===== src/rtl/loc_ram_pkg.sv =====
// ============================================================================
// Module  : loc_ram_pkg
// Brief   : Shared constants and sizing helpers for the RAM write buffer.
// Revision: 1.0 - initial release
// ============================================================================
`default_nettype none

package loc_ram_pkg;

    localparam int c_WBUF_DEPTH_DEF = 4;

    // Pointer width for a modulo-depth pointer; never narrower than one bit.
    function automatic int ptr_w(input int depth);
        return (depth > 1) ? $clog2(depth) : 1;
    endfunction

    // Width of a buffered {addr, data} entry.
    function automatic int entry_w(input int aw, input int dw);
        return aw + dw;
    endfunction

endpackage

`default_nettype wire


===== src/rtl/loc_wbuf_fifo.sv =====
// ============================================================================
// Module  : loc_wbuf_fifo
// Brief   : In-order entry storage with modulo pointers, occupancy count and
//           an in-place overwrite port for the newest entry.
// Revision: 1.0 - initial release
// ============================================================================
`default_nettype none

module loc_wbuf_fifo
    import loc_ram_pkg::*;
#(
    parameter int DEPTH = c_WBUF_DEPTH_DEF,
    parameter int EW    = 64,
    parameter int PW    = ptr_w(DEPTH),
    parameter int CW    = $clog2(DEPTH + 1)
) (
    input  logic          clk,
    input  logic          rst_n,
    input  logic          i_push,
    input  logic          i_pop,
    input  logic          i_ovr,
    input  logic [EW-1:0] i_din,
    output logic [EW-1:0] o_head,
    output logic [EW-1:0] o_tail,
    output logic [CW-1:0] o_cnt,
    output logic          o_full
);

    logic [EW-1:0] r_mem [DEPTH];
    logic [PW-1:0] r_wptr;
    logic [PW-1:0] r_rptr;
    logic [CW-1:0] r_cnt;
    logic          r_full;

    logic [PW-1:0] w_tail_idx;
    logic [PW-1:0] w_wptr_nxt;
    logic [PW-1:0] w_rptr_nxt;
    logic [CW-1:0] w_cnt_nxt;

    // Explicit wrap so non-power-of-2 depths stay correct.
    assign w_wptr_nxt = (r_wptr == PW'(DEPTH - 1)) ? '0 : r_wptr + 1'b1;
    assign w_rptr_nxt = (r_rptr == PW'(DEPTH - 1)) ? '0 : r_rptr + 1'b1;
    assign w_tail_idx = (r_wptr == '0) ? PW'(DEPTH - 1) : r_wptr - 1'b1;
    assign w_cnt_nxt  = r_cnt + CW'(i_push) - CW'(i_pop);

    assign o_head = r_mem[r_rptr];
    assign o_tail = r_mem[w_tail_idx];
    assign o_cnt  = r_cnt;
    assign o_full = r_full;

    always_ff @(posedge clk) begin
        if (i_push) begin
            r_mem[r_wptr] <= i_din;
        end else if (i_ovr) begin
            r_mem[w_tail_idx] <= i_din;
        end
    end

    always_ff @(posedge clk or negedge rst_n) begin
        if (!rst_n) begin
            r_wptr <= '0;
            r_rptr <= '0;
            r_cnt  <= '0;
            r_full <= 1'b0;
        end else begin
            if (i_push) begin
                r_wptr <= w_wptr_nxt;
            end
            if (i_pop) begin
                r_rptr <= w_rptr_nxt;
            end
            r_cnt  <= w_cnt_nxt;
            r_full <= (w_cnt_nxt == CW'(DEPTH));
        end
    end

endmodule

`default_nettype wire


===== src/rtl/loc_ram_wbuf.sv =====
// ============================================================================
// Module  : loc_ram_wbuf
// Brief   : Write buffer between address conversion and RAM, with same-address
//           coalescing, drop-on-full and a sticky overflow flag.
// Revision: 1.0 - initial release
// ============================================================================
`default_nettype none

module loc_ram_wbuf
    import loc_ram_pkg::*;
#(
    parameter int LOC_AWIDTH = 32,
    parameter int LOC_DWIDTH = 32,
    parameter int WBUF_DEPTH = c_WBUF_DEPTH_DEF
) (
    input  logic                            clk,
    input  logic                            rst_n,
    input  logic                            loc_data_in_en,
    input  logic [LOC_AWIDTH-1:0]           loc_data_in_addr,
    input  logic [LOC_DWIDTH-1:0]           loc_data_in,
    output logic                            ram_wr_en,
    input  logic                            ram_wr_rdy,
    output logic [LOC_AWIDTH-1:0]           ram_wr_addr,
    output logic [LOC_DWIDTH-1:0]           ram_wr_data,
    output logic [$clog2(WBUF_DEPTH+1)-1:0] wbuf_cnt,
    output logic                            wbuf_full,
    output logic                            ovf_err,
    input  logic                            ovf_clr
);

    localparam int c_EW = entry_w(LOC_AWIDTH, LOC_DWIDTH);
    localparam int c_CW = $clog2(WBUF_DEPTH + 1);

    logic [c_EW-1:0]       w_head;
    logic [c_EW-1:0]       w_tail;
    logic [LOC_AWIDTH-1:0] w_tail_addr;
    logic                  w_pop;
    logic                  w_coal;
    logic                  w_drop;
    logic                  w_push;
    logic                  r_ovf;

    assign w_tail_addr = w_tail[c_EW-1 -: LOC_AWIDTH];
    assign w_pop       = ram_wr_en & ram_wr_rdy;

    // With a single entry the newest is also the head; if it leaves this
    // cycle the write must become a fresh push instead of an overwrite.
    assign w_coal = loc_data_in_en && (wbuf_cnt != '0) &&
                    (w_tail_addr == loc_data_in_addr) &&
                    !((wbuf_cnt == c_CW'(1)) && w_pop);
    assign w_drop = loc_data_in_en && wbuf_full && !w_pop && !w_coal;
    assign w_push = loc_data_in_en && !w_coal && !w_drop;

    loc_wbuf_fifo #(
        .DEPTH (WBUF_DEPTH),
        .EW    (c_EW)
    ) u_fifo (
        .clk    (clk),
        .rst_n  (rst_n),
        .i_push (w_push),
        .i_pop  (w_pop),
        .i_ovr  (w_coal),
        .i_din  ({loc_data_in_addr, loc_data_in}),
        .o_head (w_head),
        .o_tail (w_tail),
        .o_cnt  (wbuf_cnt),
        .o_full (wbuf_full)
    );

    assign ram_wr_en   = (wbuf_cnt != '0);
    assign ram_wr_addr = w_head[c_EW-1 -: LOC_AWIDTH];
    assign ram_wr_data = w_head[LOC_DWIDTH-1:0];
    assign ovf_err     = r_ovf;

    always_ff @(posedge clk or negedge rst_n) begin
        if (!rst_n) begin
            r_ovf <= 1'b0;
        end else if (w_drop) begin
            r_ovf <= 1'b1;
        end else if (ovf_clr) begin
            r_ovf <= 1'b0;
        end
    end

endmodule

`default_nettype wire


===== config.mk =====
export PLATFORM = asap7
export DESIGN_NAME = loc_ram_wbuf
export DESIGN_NICKNAME = d
export VERILOG_FILES = /design/src/rtl/loc_ram_pkg.sv /design/src/rtl/loc_wbuf_fifo.sv /design/src/rtl/loc_ram_wbuf.sv
export SDC_FILE = /design/constraint.sdc
export NUM_CORES = 1
export LEC_CHECK = 0
export ABC_CLOCK_PERIOD_IN_PS = 870
export BUFFER_PORTS_ARGS = -buffer_cell BUFx2_ASAP7_75t_R
export CAP_MARGIN = 10
export CORE_MARGIN = 2
export CORE_UTILIZATION = 47
export CORNER = WC
export CTS_CLUSTER_DIAMETER = 40
export DETAILED_ROUTE_END_ITERATION = 10
export HOLD_SLACK_MARGIN = 12.0
export MAX_ROUTING_LAYER = M5
export PLACE_DENSITY = 0.72
export SYNTH_ARGS = -nofsm -noshare
export SYNTH_HDL_FRONTEND = slang
export SYNTH_SLANG_ARGS = --single-unit

===== constraint.sdc =====
# times in ps, capacitances in fF
create_clock -name clk -period 870 [get_ports clk]
set_input_delay 87 -clock clk [delete_from_list [all_inputs] [get_ports clk]]
set_output_delay 87 -clock clk [all_outputs]
set_load 2 [all_outputs]

==> run summary, run 1 <==
Outcome -> completed
Port Buffers -> 138
Initial DRC Count -> 396
Fmax -> 1170 MHz
Final nets -> 2,066
Largest family of logic cells by synthesized area -> compound AO/OA/AOI/OAI gates
Crit-path cells -> BUFx6f, BUFx3, NAND2x1, OA211x2, OA21x2, AO21x1, OR5x1, OR4x1, OA21x2, AND3x1, OA21x2, FAx1, XNOR2x2, XNOR2x2, NAND2x1, AOI21x1
R2r worst-path depth -> 16
Final period utilization -> 0.985
Synth Register Bits -> 265
Synth Area per Inst -> 0.117 µm²
Clock tree sinks -> 265
YS warnings -> 1
Most common cell in the netlist -> AO21x1
XOR/XNOR Fraction of Synth Area -> 0.0409
Vert. Die Dim -> 25.6 µm
Arrival @ worst endpoint -> 943 ps
Worst-Skew Late Latency -> 123 ps
CP dominant cell by count -> OA21x2
Synth cell count leaders -> 424 x AO21x1, 276 x INVx1, 256 x DFFHQNx1, 235 x OA211x2, 138 x BUFx2
Simple-Gate Fraction of Synth Area -> 0.170
Clock transition at path regs -> 24 ps
Compound-Gate Fraction of Synth Area -> 0.315
Antenna-violating nets left -> 0
Max FO, Critical Path -> 13
Number of clock buffers inserted by TritonCTS -> 17
GPL Wtd Cong -> 0.633
Via count -> 17.6k
Async SR Flop Fraction -> 0.0340
Die X -> 25.6 µm
Overall Power -> 0.00195 W
# diodes -> 0
Leading area contributor after synthesis -> DFFHQNx1
CTS tree -> done
Setup crit start kind -> flop
Hold WC Path Type -> in -> reg
Worst Slack Setup Final -> 13.3 ps
Placed cells -> 2,075
DIE AREA -> 656 µm²
Final hold vios -> 0
Gate Count Post-Synth -> 1,875
Top FF cell, synth -> DFFHQNx1
Post-Layout Cell Count -> 2,164
Worst Setup End Kind -> flop
Fin Hold WS -> 15.3 ps
Post-route M2 wirelength -> 2060 µm
Register area share after synthesis -> 0.356
Kind of critical path -> reg -> reg
Max Cap Violations -> 0
Min-Delay Path Depth -> 2
Core ar. -> 460 µm²
Wire length on M4 -> 649 µm
Worst Path Buf+Inv -> 2
Leakage -> 2660 nW
Largest delay share family, worst path -> compound AO/OA/AOI/OAI gates
Slowest cell on crit path -> DFFASRHQNx1
Fin util -> 0.519
Wire per inst -> 2.60 µm
R2R setup slack -> 13 ps
DRC errors left -> 0
Max Buffers Root-to-Sink -> 3
Initial Util -> 0.477
Clk_skew -> 11.3 ps
Reg2reg start -> u_fifo.r_wptr[0]
Critical Path Start -> u_fifo.r_wptr[0]
Vias in the first global route -> 15.6k
Drt pass-1 iters -> 4
Routed vias/inst -> 8.12
Share of the synthesized area in the top cell type -> 0.340
Max-slew headroom -> 0.0983
Hold_sp -> loc_data_in_addr[2]
First-pass GRT wire length -> 8440 µm
CP required -> 957 ps
RR Endpoint -> u_fifo.o_full
Power density over the cells -> 8180 mW/mm²
Adder-cell share of the synthesized area -> 0.000930
Pre-CTS setup slack -> 11.4 ps
Synthesized area -> 219 µm²
Largest net degree at the start of global routing -> 95
Overflow after GRT -> 0
Setup violators final -> 0
Worst-Margin Slew -> 289 ps
Minimum clock period -> 857 ps
CP max stage delay -> 107 ps
Routed wl M3 -> 2780 µm
DP Wirelength -> 3580 µm
Distinct cell type count after synthesis -> 36
H-Tree Depth -> 1
Area grow syn2layout -> 8.76%
Share of cells above drive strength 1 -> 0.307
FP Rows -> 79
Ranking of synthesized cells by area -> DFFHQNx1 34%, AO21x1 17%, OA211x2 12%, INVx1 5.5%, AND3x1 5.4%
Final Max Slew Viols -> 0
I/O pin total -> 139
Clock Tree Root -> BUFx8
Worst hold path endpoint -> u_fifo.r_mem[1][34]
Tot GR Track Use -> 0.129
Maximum VDD drop -> 0.00337 V
Routed wire length -> 5630 µm
[layout make-up]
type / count / area (µm²)
clock buffer: 23 / 5.76
clock inverter: 6 / 0.816
fill: 2394 / 221
inverter: 276 / 12.1
multi-input combinational: 1167 / 116
sequential: 265 / 78.1
tap: 158 / 4.61
tie: 9 / 0.394
timing repair buffer: 260 / 21.1
[state kept, by name, indices dropped and copies added, names as in the netlist]
| signal | cells |
|---|---|
| u_fifo.r_mem | 256 |
| u_fifo.r_rptr | 2 |
| ovf_err | 1 |
| u_fifo.o_full | 1 |
| u_fifo.r_wptr | 2 |
| u_fifo.o_cnt | 3 |
[through the flow]
| stage | setup TNS, ps | cell area, µm² |
|---|---|---|
| 5_1_grt | -0.815 | 239 |
| 3_5_place_dp | 0 | 227 |
| 4_1_cts | 0 | 238 |
| 2_1_floorplan | 0 | 220 |
| 3_3_place_gp | 0 | 227 |
| 6_report | 0 | 239 |
[layout by cell type (no fill, tap or decap), drive strengths merged, types with 22 or more instances in the layout]
master	synthesis	routed
XNOR2	34	34
INV	276	281
BUF	166	283
NOR2	91	91
AO21	424	424
XOR2	22	22
OA211	235	235
AND3	135	135
NAND2	117	117
DFFHQN	256	256
[worst register-to-register path: stages (launching register included)]
cell         delay, ps
DFFASRHQNx1        107
BUFx6f              52
BUFx3               51
NAND2x1             15
OA211x2             60
OA21x2              48
AO21x1              35
OR5x1               73
OR4x1               68
OA21x2              51
AND3x1              30
OA21x2              40
FAx1                40
XNOR2x2             66
XNOR2x2             46
NAND2x1             17
AOI21x1             21
[layer usage]
| layer | part of all wire | vias up | global-route usage |
|---|---|---|---|
| M2 | 0.37 | 9658 | 0.229 |
| M6 | 0 | 0 | - |
| M5 | 0.025 | 0 | 0.0159 |
| M4 | 0.12 | 115 | 0.0238 |
| M7 | 0 | - | - |
| M1 | - | 6601 | - |
| M3 | 0.49 | 1191 | 0.210 |
[report_power, final]
group	internal, W	switching [W]
registers	0.000537	0.0000810
logic	0.000590	0.000526
clock network	0.000111	0.000105
total	0.00124	0.000712
[cells by family (layout without fill, tap and decap cells)]
family | Yosys count | after routing
AOI/OAI and AO/OA | 695 | 695
xor gates and xnor gates | 56 | 56
adders and majority gates | 1 | 1
buffers and inverters | 442 | 565
DFF | 265 | 265
other | 1 | 9
and+or+nand+nor | 415 | 415
[worst max path at each step]
stage / endpoint / slack [ps] / cells past startpoint
after global placement: u_fifo.o_full / 23 / 15
after floorplan: u_fifo.o_full / 35 / 15
after detailed placement: u_fifo.o_full / 11 / 15
after global routing: u_fifo.o_full / -0.8 / 16
after CTS: u_fifo.o_full / 3 / 15
final: u_fifo.o_full / 13 / 16
[what timing repair did]
action                     in CTS  in global routing
setup endpoints to repair       0                 24
hold buffers                   52                  2
hold endpoints to repair      184                  2
setup buffers                   0                  6
resized for setup               0                 10
Note: power is estimated with default switching activity, not from simulation.
==> run 2, diff against run 1 <==
Settings changed: CELL_PAD_IN_SITES_DETAIL_PLACEMENT set to 1, CELL_PAD_IN_SITES_GLOBAL_PLACEMENT set to 2, CORE_UTILIZATION 47 to 39, PLACE_DENSITY 0.72 to 0.87.
==> run 2 against run 1 <==
Register-to-register slack got worse by 8 ps. Final area increased by 0.73%. Via count increased by 0.85%. Wire length increased by 9.4%. Critical path type unchanged. Setup slack got worse by 8.0 ps.
==> run summary, run 2 (synthesis gave the netlist of run 1 again) <==
Outcome -> completed
Fin Hold WS -> 15.9 ps
Reg2reg start -> u_fifo.r_wptr[1]
Worst Setup End Kind -> flop
Commonest cells after routing, fill and taps aside -> 424 x AO21x1, 273 x INVx1, 256 x DFFHQNx1, 241 x BUFx2, 235 x OA211x2
Vert. Die Dim -> 27.7 µm
Arrival @ worst endpoint -> 955 ps
Routed wl M3 -> 3070 µm
Final nets -> 2,082
Hold_sp -> loc_data_in_addr[21]
RSZ-0062 raised after global routing -> yes
Max Cap Violations -> 0
GPL Wtd Cong -> 0.601
Initial DRC Count -> 384
Setup violators final -> 0
Core ar. -> 556 µm²
Port Buffers -> 138
FF+latch area -> 78.1 µm²
Highest Signal Layer -> M5
Final Max Slew Viols -> 0
Final hold vios -> 0
Reg with most FFs -> u_fifo.r_mem
Antenna-violating nets left -> 0
Setup crit start kind -> flop
Clock tree sinks -> 265
Minimum clock period -> 865 ps
Commonest non-fill, non-tap cell in the layout -> AO21x1
Power density over the cells -> 8200 mW/mm²
Wire per inst -> 2.80 µm
Initial Util -> 0.395
Overflow after GRT -> 0
DP Wirelength -> 4000 µm
Wire length on M4 -> 555 µm
Routed wire length -> 6160 µm
Via count -> 17.7k
Clock transition at path regs -> 22 ps
Final period utilization -> 0.994
Clock Tree Root -> BUFx8
Max-slew headroom -> 0.114
Fmax -> 1160 MHz
Overall Power -> 0.00197 W
Routed vias/inst -> 8.06
CTS tree -> done
Vias in the first global route -> 16.4k
First-pass GRT wire length -> 9150 µm
Leakage -> 2670 nW
Hold WC Path Type -> in -> reg
Fill cells -> 3,669
Die X -> 27.7 µm
Worst-Skew Late Latency -> 126 ps
Pre-CTS setup slack -> 17.4 ps
Number of clock buffers inserted by TritonCTS -> 17
Critical Path Start -> u_fifo.r_wptr[1]
Max Buffers Root-to-Sink -> 3
Post-route M2 wirelength -> 2370 µm
DIE AREA -> 768 µm²
Max reg flops -> 256
H-Tree Depth -> 1
Kind of critical path -> reg -> reg
Area of the multi-input gates -> 116 µm²
Largest net degree at the start of global routing -> 71
DRC errors left -> 0
Area grow syn2layout -> 9.55%
Tot GR Track Use -> 0.120
FP Rows -> 87
Worst-Margin Slew -> 283 ps
Clk_skew -> 12.6 ps
Drt pass-1 iters -> 4
DP Area -> 227 µm²
Post-route cell area -> 240 µm²
# diodes -> 0
Share of cells above drive strength 1 -> 0.312
Maximum VDD drop -> 0.00225 V
CP required -> 960 ps
I/O pin total -> 139
Worst Slack Setup Final -> 5.30 ps
Max FO, Critical Path -> 55
==> run 2: cell count changes in the layout (fill, tap and decap cells not counted), moves of 2 or more <==
cell and delta:
INVx3 -2, INVx5 -2, BUFx10 +2, BUFx2 +18, BUFx4f +6, BUFx6f -4
==> run 2: layout make-up <==
cell class | count | share of cell area
timing repair buffer | 276 | 0.0922
tap | 174 | 0.0211
clock inverter | 1 | 0.000607
multi-input combinational | 1167 | 0.481
clock buffer | 29 | 0.0278
tie | 9 | 0.00164
sequential | 265 | 0.325
inverter | 276 | 0.0505
==> run 2: metrics by stage <==
| step | utilization | std cells | setup TNS, ps |
|---|---|---|---|
| after floorplan | - | 1883 | 0 |
| after global placement | 0.409 | 2087 | 0 |
| after detailed placement | 0.409 | 2087 | 0 |
| after CTS | 0.430 | 2180 | 0 |
| after global routing | 0.433 | 2197 | -17.6 |
| final | 0.433 | 2197 | 0 |
==> run 2: repair_timing <==
item	CTS	global route
gates resized for setup	0	11
setup buffers	0	13
hold buffers	63	2
endpoints found under the hold margin	230	4
endpoints found under the setup margin	0	130
==> run 2: final timing paths <==
check / end / slack [ps] / cells after the start
hold reg to reg: ovf_err / 100 / 2
min in group asynchronous: u_fifo.r_wptr[0] / 35 / 4
hold / removal: u_fifo.r_mem[2][53] / 16 / 2
setup reg to reg: u_fifo.o_full / 5 / 14
setup / recovery: u_fifo.o_full / 5 / 14
max in group asynchronous: u_fifo.o_cnt[1] / 803 / 4
==> run 2: report_power, final <==
group	internal [W]	total (W)	switching [W]
Combinational	0.000590	0.00112	0.000532
Sequential	0.000537	0.000621	0.0000832
Clock	0.000124	0.000228	0.000104
Total	0.00125	0.00197	0.000719
==> run 2: critical path: stages (launching register included) <==
cell and delay [ps]:
DFFASRHQNx1 113, BUFx6f 64, BUFx2 85, AND3x1 40, OR4x1 57, OR5x1 76
OR4x1 67, OA21x2 50, AND3x1 29, OA21x2 40, FAx1 39, XNOR2x2 66
XNOR2x2 46, NAND2x1 17, AOI21x1 21
==> run 2: per-layer routing <==
layer  vias to the layer above  global-route usage
M1                        6634                   -
M2                       10053               0.210
M3                         914               0.199
M4                         114              0.0214
M5                           0              0.0150
M6                           0                   -
M7                           -                   -
==> run 3, diff against run 2 <==
Settings changed: PLACE_DENSITY 0.87 to unset, PLACE_DENSITY_LB_ADDON set to 0.1.
==> run 3 against run 2 <==
First-iteration DRC count rose by 6.3%. Via count fell by 1.1%. Clock skew rose by 0.77 ps. Setup slack improved by 12 ps. Register-to-register slack improved by 12 ps. Global-route usage rose by 0.39 points. Core utilization rose by 0.20 points. Wire length rose by 3.4%. Largest cell class unchanged.
==> run summary, run 3 (synthesis gave the netlist of run 1 again) <==
Share of cells above drive strength 1 -> 0.313
Tot GR Track Use -> 0.124
Clock tree sinks -> 265
Final period utilization -> 0.981
CTS tree -> done
Maximum VDD drop -> 0.00231 V
Highest Signal Layer -> M5
Initial DRC Count -> 408
GPL Wtd Cong -> 0.603
Max-slew headroom -> 0.250
Number of clock buffers inserted by TritonCTS -> 18
Max Cap Violations -> 0
Drt pass-1 iters -> 4
Wire length on M4 -> 380 µm
First-pass GRT wire length -> 9320 µm
H-Tree Depth -> 1
Kind of critical path -> reg -> reg
Minimum clock period -> 853 ps
Fin util -> 0.435
Combinational Power Share -> 0.564
CP required -> 963 ps
Via count -> 17.5k
Routed wl M3 -> 3130 µm
Arrival @ worst endpoint -> 946 ps
Vias in the first global route -> 16.1k
Commonest cells after routing, fill and taps aside -> 424 x AO21x1, 273 x INVx1, 256 x DFFHQNx1, 235 x OA211x2, 235 x BUFx2
Clock transition at path regs -> 25 ps
Routed wire length -> 6360 µm
FP Rows -> 87
DP Wirelength -> 4060 µm
Worst Setup End Kind -> flop
Routed vias/inst -> 7.97
Setup TNS -> 0 ps
Initial Util -> 0.395
Switching power -> 0.000728 W
DRC errors left -> 0
RSZ-0062 raised after global routing -> no
Largest net degree at the start of global routing -> 69
Die X -> 27.7 µm
Clk_skew -> 13.4 ps
Setup violators final -> 0
Final hold vios -> 0
Wire per inst -> 2.90 µm
Max reg flops -> 256
Clock power frac -> 0.126
Reg with most FFs -> u_fifo.r_mem
Overflow after GRT -> 0
Max Buffers Root-to-Sink -> 3
Final Max Slew Viols -> 0
Final nets -> 2,083
Port Buffers -> 138
Clock Tree Root -> BUFx8
I/O pin total -> 139
Net Sw Frac -> 0.365
Setup crit start kind -> flop
Sequential share of power -> 0.310
Hold WC Path Type -> in -> reg
Post-route M2 wirelength -> 2700 µm
Vert. Die Dim -> 27.7 µm
Worst-Margin Slew -> 240 ps
Max FO, Critical Path -> 17
Outcome -> completed
Internal power -> 0.00127 W
Power density over the cells -> 8270 mW/mm²
Core ar. -> 556 µm²
Commonest non-fill, non-tap cell in the layout -> AO21x1
Antenna-violating nets left -> 0
Leakage -> 2690 nW
# diodes -> 0
DIE AREA -> 768 µm²
Fmax -> 1170 MHz
Area grow syn2layout -> 10.1%
Worst-Skew Late Latency -> 127 ps
[run 3: cell count changes in the layout (fill, tap and decap cells not counted), sizes merged]
cell / delta
BUF: -2
CKINVDC: +1
INV: +2
[run 3: timing repair]
item,in CTS,in global routing
setup buffers,0,11
hold buffers,65,2
gates resized for setup,0,8
setup endpoints to repair,0,25
endpoints found under the hold margin,239,3
[run 3: power groups by stage]
stage	clock network (W)	logic (W)	registers (W)
global route	0.000263	0.00119	0.000626
CTS	0.000255	0.00112	0.000620
detailed placement	0	0.00112	0.000630
finish	0.000252	0.00113	0.000618
global placement	0	0.00111	0.000629
floorplan	0	0.000928	0.000618
[run 3: final cells by class]
cell class / instances / area (µm²)
repair inverters: 1 / 0.0583
clock inverters: 3 / 0.583
well taps: 174 / 5.07
repair buffers: 275 / 22.0
flip-flops and latches: 265 / 78.1
multi-input cells: 1167 / 116
fillers: 3699 / 314
tie cells: 9 / 0.394
clock buffers: 28 / 7.39
inverters: 276 / 12.2
[run 3: final timing paths]
path | start | endpoint | slack (ps) | depth (start not counted)
max reg2reg | u_fifo.r_wptr[0] | u_fifo.o_full | 17 | 16
max | u_fifo.r_wptr[0] | u_fifo.o_full | 17 | 16
min reg2reg | ovf_err | ovf_err | 100 | 2
min in group asynchronous | rst_n | u_fifo.r_rptr[1] | 28 | 4
min | loc_data_in_addr[13] | u_fifo.r_mem[2][45] | 19 | 2
max in group asynchronous | rst_n | u_fifo.r_wptr[0] | 812 | 4
[run 3: through the flow]
step	cells	cell area, µm²	setup slack, ps	power (W)	hold WS, ps
2_1_floorplan	1883	220	34.7	0.00155	58.8
3_3_place_gp	2088	227	13.2	0.00174	95.6
3_5_place_dp	2088	227	12.5	0.00175	95.6
4_1_cts	2184	240	7.86	0.00200	12.2
5_1_grt	2198	242	0.173	0.00208	12.8
6_report	2198	242	16.8	0.00200	18.6
[run 3: layer usage]
metal,global-route usage,vias up
M3,0.203,664
M6,-,0
M1,-,6636
M2,0.223,10102
M5,0.0165,0
M4,0.0171,112
M7,-,-
[run 3: critical path, stage by stage (launching register included)]
cell	delay, ps
DFFASRHQNx1	114
BUFx6f	50
BUFx6f	43
NAND2x1	16
OA211x2	53
AO21x1	46
XOR2x2	52
OR5x1	64
OR4x1	65
OA21x2	48
AND3x1	29
OA21x2	40
FAx1	39
XNOR2x2	65
XNOR2x2	47
NAND2x1	17
AOI21x1	21
